<file path="src/rtl/signed_seq_divider.sv">
// signed_seq_divider
// Sequential signed divider: one restoring step per clock on operand
// magnitudes, then a sign-fixup cycle. Quotient truncates toward zero and the
// remainder takes the dividend's sign.
//
// Optional feature macro: DIV_BY_ZERO_DETECT_EN
//   defined   : B == 0 at start skips the iteration and reports div_by_zero
//   undefined : B == 0 runs the normal algorithm, div_by_zero tied low
//
// Ports
//   clk         in   clock, rising edge
//   rst         in   synchronous active-high reset
//   start       in   request, accepted in IDLE or DONE; A/B sampled then
//   A, B        in   signed dividend / divisor (WIDTH bits)
//   Q, R        out  registered signed quotient / remainder
//   busy        out  high in CALC and FIX
//   done        out  one-cycle pulse, Q/R/div_by_zero valid
//   div_by_zero out  zero-divisor flag, valid with done
//
// state | meaning
// IDLE  | waiting for start
// CALC  | WIDTH restoring iterations on magnitudes
// FIX   | apply signs, load Q/R
// DONE  | result valid, done high; start may chain a new operation
module signed_seq_divider #(
    parameter int WIDTH = 32
) (
    input  logic             clk,
    input  logic             rst,
    input  logic             start,
    input  logic [WIDTH-1:0] A,
    input  logic [WIDTH-1:0] B,
    output logic [WIDTH-1:0] Q,
    output logic [WIDTH-1:0] R,
    output logic             busy,
    output logic             done,
    output logic             div_by_zero
);

    typedef enum logic [1:0] {IDLE, CALC, FIX, DONE} state_t;

    localparam int CW = $clog2(WIDTH);
    localparam logic [CW-1:0] LAST = CW'(WIDTH - 1);

    state_t         state, state_nxt;
    logic [CW-1:0]  cnt;
    logic [WIDTH-1:0] rem, quo, dvs;
    logic           sign_a, sign_b;
    logic           accept;
    logic           b_zero;
    logic [WIDTH-1:0] mag_a, mag_b;
    logic [WIDTH:0] shifted, trial;

    assign accept = start && (state == IDLE || state == DONE);
    // Unsigned WIDTH-bit magnitudes: |most-negative| = 2^(WIDTH-1) fits exactly.
    assign mag_a  = A[WIDTH-1] ? -A : A;
    assign mag_b  = B[WIDTH-1] ? -B : B;
    assign b_zero = (B == '0);

    // quo holds the not-yet-consumed dividend bits; its MSB feeds the remainder.
    assign shifted = {rem, quo[WIDTH-1]};
    assign trial   = shifted - {1'b0, dvs};

    assign busy = (state == CALC) || (state == FIX);
    assign done = (state == DONE);

    always_comb begin
        state_nxt = state;
        case (state)
            IDLE, DONE: begin
                if (start) begin
`ifdef DIV_BY_ZERO_DETECT_EN
                    state_nxt = b_zero ? FIX : CALC;
`else
                    state_nxt = CALC;
`endif
                end else begin
                    state_nxt = IDLE;
                end
            end
            CALC:    if (cnt == LAST) state_nxt = FIX;
            FIX:     state_nxt = DONE;
            default: state_nxt = IDLE;
        endcase
    end

`ifdef DIV_BY_ZERO_DETECT_EN
    logic zero_pend;
    logic dbz;
    assign div_by_zero = dbz;
`else
    assign div_by_zero = 1'b0;
`endif

    always_ff @(posedge clk) begin
        if (rst) begin
            state  <= IDLE;
            cnt    <= '0;
            rem    <= '0;
            quo    <= '0;
            dvs    <= '0;
            sign_a <= 1'b0;
            sign_b <= 1'b0;
            Q      <= '0;
            R      <= '0;
`ifdef DIV_BY_ZERO_DETECT_EN
            zero_pend <= 1'b0;
            dbz       <= 1'b0;
`endif
        end else begin
            state <= state_nxt;
            if (accept) begin
                quo    <= mag_a;
                dvs    <= mag_b;
                rem    <= '0;
                sign_a <= A[WIDTH-1];
                sign_b <= B[WIDTH-1];
                cnt    <= '0;
`ifdef DIV_BY_ZERO_DETECT_EN
                zero_pend <= b_zero;
`endif
            end else if (state == CALC) begin
                cnt <= cnt + CW'(1);
                // trial[WIDTH] set means the subtraction went negative: restore.
                rem <= trial[WIDTH] ? shifted[WIDTH-1:0] : trial[WIDTH-1:0];
                quo <= {quo[WIDTH-2:0], ~trial[WIDTH]};
            end else if (state == FIX) begin
`ifdef DIV_BY_ZERO_DETECT_EN
                if (zero_pend) begin
                    // quo still holds |A| because CALC was skipped.
                    Q   <= '1;
                    R   <= sign_a ? -quo : quo;
                    dbz <= 1'b1;
                end else begin
                    Q   <= (sign_a ^ sign_b) ? -quo : quo;
                    R   <= sign_a ? -rem : rem;
                    dbz <= 1'b0;
                end
`else
                Q <= (sign_a ^ sign_b) ? -quo : quo;
                R <= sign_a ? -rem : rem;
`endif
            end
        end
    end

endmodule

</file>
<file path="config.mk">
export PLATFORM = asap7
export DESIGN_NAME = signed_seq_divider
export DESIGN_NICKNAME = d
export VERILOG_FILES = /design/src/rtl/signed_seq_divider.sv
export SDC_FILE = /design/constraint.sdc
export NUM_CORES = 1
export LEC_CHECK = 0
export ABC_CLOCK_PERIOD_IN_PS = 350
export BUFFER_PORTS_ARGS = -buffer_cell BUFx2_ASAP7_75t_R
export CAP_MARGIN = 25
export CORE_UTILIZATION = 32
export CORNER = BC
export DETAILED_ROUTE_END_ITERATION = 8
export GPL_TIMING_DRIVEN = 0
export PLACE_DENSITY_LB_ADDON = 0.08
export SETUP_SLACK_MARGIN = 40.0
export SLEW_MARGIN = 0
export SYNTH_ARGS = -nofsm -noshare
export SYNTH_HDL_FRONTEND = slang
export SYNTH_SLANG_ARGS = --single-unit
</file>
<file path="constraint.sdc">
# times in ps, capacitances in fF
create_clock -name clk -period 350 [get_ports clk]
set_clock_uncertainty 5 [all_clocks]
set_input_delay 0 -clock clk [delete_from_list [all_inputs] [get_ports clk]]
set_output_delay 0 -clock clk [all_outputs]
set_load 2 [all_outputs]
</file>
# ---- Yosys cells after proc, flatten, opt, wreduce, memory -nomap -nowiden
# Index checks and enable logic that the tools add are counted.
# W data, S select, Z words.
dict set report word_totals {
  regBits 169
}
dict set report classes {
  addsub 6
  n_eq_ne 5
  n_mux 10
  bitwise 4
  n_reduce_logical 8
}
# cell count
set op_table {}
lappend op_table {{$mux W32} 7}
lappend op_table {{$neg A32 Y32} 4}
lappend op_table {{$sub A33 B32 Y33} 1}
lappend op_table {{$pmux W2 S3} 1}
lappend op_table {{$add A5 B1 Y5 const B} 1}
lappend op_table {{$eq A5 B5 Y1 const B} 1}
lappend op_table {{$eq A2 B2 Y1 const B} 2}
lappend op_table {{$reduce_or A2 Y1} 2}
lappend op_table {{$not A1 Y1} 3}
lappend op_table {{$reduce_and A3 Y1} 1}
lappend op_table {{$eq A2 B1 Y1 const B} 1}
lappend op_table {{$logic_not A2 Y1} 1}
lappend op_table {{$logic_or A1 B1 Y1} 2}
lappend op_table {{$mux W2} 1}
lappend op_table {{$ne A2 B1 Y1 const B} 1}
lappend op_table {{$reduce_bool A2 Y1} 1}
lappend op_table {{$logic_and A1 B1 Y1} 1}
lappend op_table {{$mux W1} 1}
lappend op_table {{$xor A1 B1 Y1} 1}

# ---- Depth between registers and ports, before layout
dict set report depth {
  ltp_word 5
  ltp_mapped 13
}

# ---- Worst setup path after synthesis
# No wires, ideal clock.
dict set report synth_timing {
  path_kind {flip-flop to flip-flop}
  start {register rem[0]}
  end {register R[31]}
  arrival_ps 312.8
  t_required_ps 329.8
  setup_slack_ps 17.0
  path_stages_with_launch 11
  n_path_buf 0
  synth_period_minus_slack_ps 333.0
  cell_sequence {DFFHQNx1 > AND4x1 > AND4x1 > AND4x1 > AND3x1 > AND5x1 > AO21x1 > OAI21x1 > OR2x2 > XNOR2x2 > OA211x2}
}
dict set report synth_via {
  elab_chain_cells 2
}
# item line_no
set synth_rtl {}
lappend synth_rtl {{from (decl)} 47} ;# logic [WIDTH-1:0] rem, quo, dvs;
lappend synth_rtl {{from (signal assigned)} 125} ;# rem <= trial[WIDTH] ? shifted[WIDTH-1:0] : trial[WIDTH-1:0];
lappend synth_rtl {{$neg A32 Y32} 141} ;# R <= sign_a ? -rem : rem;
lappend synth_rtl {{$mux W32} 141}
lappend synth_rtl {{to (signal assigned)} 141}
lappend synth_rtl {{to (decl)} 34} ;# output logic [WIDTH-1:0] R,
# No other way between the ends.
# A chain may end at the register's enable or synchronous reset.

# ---- Worst setup path in the final report
dict set report layout_timing {
  start {register dvs[0]}
  end {register rem[0]}
}
dict set report layout_via {
  elab_chain_cells 2
}
# item line_no
set layout_rtl {}
lappend layout_rtl {{from (decl)} 47}
lappend layout_rtl {{from (signal assigned)} 114} ;# dvs <= mag_b;
lappend layout_rtl {{$sub A33 B32 Y33} 62} ;# assign trial = shifted - {1'b0, dvs};
lappend layout_rtl {{$mux W32} 125}
# No other way between the ends.

==> impl_metrics.env <==
export IMPL_status="finished with violations"
export IMPL_violations="negative hold slack"
export IMPL_crit_top_cell="BUFx3"
export IMPL_io_buffers=131
export IMPL_firstDrtPassIters=4
export IMPL_yosysTopAreaCell="DFFHQNx1"
export IMPL_grt_pass1_wl_mm=8.41
export IMPL_ys_ff_latch=169
export IMPL_io_pins=134
export IMPL_ys_async_sr_fraction_pct=0
export IMPL_finalPower_uw=4090
export IMPL_cp_startpoint="dvs[0]$_SDFFE_PP0P_"
export IMPL_tightest_slew_ps=68.2
export IMPL_syn_nets=1530
export IMPL_coreArea_um2=557
export IMPL_m2_length_mm=2.63
export IMPL_cp_arrival_ps=397
export IMPL_dp_hpwl_mm=4.39
export IMPL_wl_mm=5.84
export IMPL_layout_drive_gt1_share_pct=56.8
export IMPL_clk_latency_ps=71
export IMPL_fin_tns_setup_ps=0
export IMPL_layout_setup_ws_ps=11.2
export IMPL_diodes=0
export IMPL_fill_cells=3009
export IMPL_hp_class="input port to register"
export IMPL_cts_tree="built"
export IMPL_cts_buffer_depth=2
export IMPL_regArea_um2=49.4
export IMPL_wl_per_cell_um=2.77
export IMPL_timing_slew_headroom_pct=78.7
export IMPL_ir_drop_uv=7010
export IMPL_grt_max_degree=17
export IMPL_rows=87
export IMPL_power_density_mw_per_mm2=17800
export IMPL_pre_cts_slack_ps=4.49
export IMPL_ys_dominant_reg_cell="DFFHQNx1"
export IMPL_cp_top_family="buffers and inverters"
export IMPL_grt_usage_pct=10.4
export IMPL_post_route_cell_area_um2=230
export IMPL_maxCapViolations=0
export IMPL_critPathMaxFanout=2
export IMPL_drt_iter0_drc=303
export IMPL_path_class="register to register"
export IMPL_wl_m4_um=359
export IMPL_dpl_cell_area_um2=196
export IMPL_vias=15800
export IMPL_viasPerCell=7.51
export IMPL_setup_viol=0
export IMPL_path_cells="INVx1 > BUFx3 > BUFx3 > BUFx3 > BUFx3 > BUFx3 > BUFx3 > BUFx3 > BUFx3 > BUFx3 > BUFx3 > BUFx3 > BUFx3 > BUFx3 > BUFx3 > BUFx3 > BUFx3 > BUFx3 > BUFx3 > BUFx3 > BUFx3 > AO21x1 > AND3x1 > OA21x2"
export IMPL_cts_made_buffers=17
export IMPL_synthTopCellsByCount="DFFHQNx1 (169), AO21x1 (145), INVx1 (130), XNOR2x2 (130), OA211x2 (124)"
export IMPL_crit_path_start_kind="register"
export IMPL_cpPeakStageDelay_ps=40
export IMPL_cts_root_buf="BUFx8"
export IMPL_reg2reg_from="dvs[0]$_SDFFE_PP0P_"
export IMPL_crit_end="rem[0]$_SDFFE_PP0P_"
export IMPL_p_leak_uw=0.164
export IMPL_drc=0
export IMPL_grt_pass1_vias=14200
export IMPL_grt_ovfl_total=0
export IMPL_synth_top_cells_by_area="DFFHQNx1 (27%), XNOR2x2 (12%), OA211x2 (8.0%)"
export IMPL_crit_path_top_delay_cell="DFFHQNx1"
export IMPL_synth_cell_type_count=37
export IMPL_area_growth_syn_to_layout_pct=27.0
export IMPL_die_area_um2=664
export IMPL_rsz0062_at_grt="true"
export IMPL_gp_congestion=0.593
export IMPL_final_nets=1989
export IMPL_holdWs_ps=-0.550
export IMPL_h_tree_depth=4
export IMPL_multi_input_area_um2=120
export IMPL_initial_core_util_pct=32.5
export IMPL_syn_avg_cell_area_um2=0.124
export IMPL_worst_path_stages=24
export IMPL_synth_cells=1462
export IMPL_hold_viol_final=2
export IMPL_min_period_ps=339
export IMPL_synth_warnings=1
export IMPL_wl_m3_mm=2.73
export IMPL_worst_ep_required_time_ps=408
export IMPL_fp_dieH_um=25.8
export IMPL_reg2reg_depth=24
export IMPL_critPathBufInv=21
export IMPL_synth_seq_area_share_pct=27.3
export IMPL_netlist_area_leader_share_pct=27.3
export IMPL_critPathCaptureType="register"
export IMPL_clock_sinks=169
export IMPL_path_clk_slew_ps=11
export IMPL_slew_viol_final=0
export IMPL_fp_dieW_um=25.8
export IMPL_yosysMostFrequentCell="DFFHQNx1"
export IMPL_rrSetupSlack_ps=11
export IMPL_reg2reg_to="rem[0]$_SDFFE_PP0P_"
export IMPL_period_share_pct=96.8
export IMPL_synth_area_um2=181
export IMPL_max_freq_ghz=2.95
export IMPL_ant_nets=0
layout make-up:
type | count | area share [%]
tie cells | 1 | 0.0191
inverters | 130 | 2.48
plain buffers | 100 | 3.62
flip-flops and latches | 169 | 21.5
clock inverters | 9 | 0.489
well taps | 174 | 2.21
clock buffers | 23 | 2.82
repair buffers | 440 | 14.6
multi-input cells | 1062 | 52.3
through the flow:
step           util [%]  instances
2_1_floorplan         -       1462
3_3_place_gp       35.3       1767
3_5_place_dp       35.3       1767
4_1_cts            40.7       2091
5_1_grt            41.2       2108
6_report           41.2       2108
report_power, final:
| group | switching [uW] | internal, uW | leakage, uW |
|---|---|---|---|
| combinational | 1000 | 1290 | 0.129 |
| clock | 361 | 552 | 0.00719 |
| sequential | 74.1 | 813 | 0.0278 |
registers in the layout, indices dropped and copies added, names as in the netlist:
register,flops
sign_b,1
R,32
dvs,32
state,2
sign_a,1
cnt,5
rem,32
Q,32
quo,32
cell usage in the layout, fill, tap and decap left out, types with 54 or more instances in the layout:
cell type | netlist | routed
AND2x2 | 94 | 91
OA211x2 | 124 | 124
OA21x2 | 59 | 59
AND3x1 | 57 | 54
NAND2x1 | 91 | 89
AO21x1 | 145 | 144
XNOR2x2 | 130 | 130
DFFHQNx1 | 169 | 163
OR3x1 | 72 | 71
BUFx2 | 99 | 477
INVx1 | 130 | 130
worst register-to-register path: cells and delay by family, from the launching register on:
kind	cells	stage delay (ps)
buf+inv	21	247
flops	1	40
compound gates	2	30
simple gates	1	11
worst min-delay path by stage:
stage	start	endpoint	slack (ps)	cells past startpoint
6_report	B[11]	dvs[11]$_SDFFE_PP0P_	-0.5	6
3_5_place_dp	B[30]	dvs[30]$_SDFFE_PP0P_	15	3
5_1_grt	B[30]	dvs[30]$_SDFFE_PP0P_	0.8	8
2_1_floorplan	B[30]	dvs[30]$_SDFFE_PP0P_	-1	2
4_1_cts	B[30]	dvs[30]$_SDFFE_PP0P_	0.2	8
3_3_place_gp	B[30]	dvs[30]$_SDFFE_PP0P_	14	3
layer usage:
metal / GRT usage, % / vias to the layer above / part of all wire [%]
M1: - / 6022 / -
M2: 26.0 / 8903 / 45
M3: 20.3 / 788 / 47
M4: 2.03 / 112 / 6.1
M5: 2.45 / 0 / 2.1
M6: 0 / 0 / 0
M7: 0 / - / 0
what timing repair did:
item / in CTS / in global routing
hold buffers: 255 / 3
endpoints found under the hold margin: 83 / 3
pin swaps: 9 / 20
endpoints found under the setup margin: 43 / 56
resized for setup: 17 / 29
cloned: 2 / 3
setup buffers: 35 / 11
logic make-up (layout without fill, tap and decap cells):
group | count (synthesis) | count (layout) | share of synthesized area [%]
other | 1 | 1 | 0.0242
adder cells (fa/ha/maj) | 13 | 13 | 0.984
flip-flops | 169 | 169 | 27.3
AND/OR/NAND/NOR | 423 | 423 | 21.0
AO/OA/AOI/OAI | 452 | 452 | 28.0
buffers and inverters | 230 | 702 | 7.20
XOR/XNOR | 174 | 174 | 15.5
Note: power is estimated with default switching activity, not from simulation.
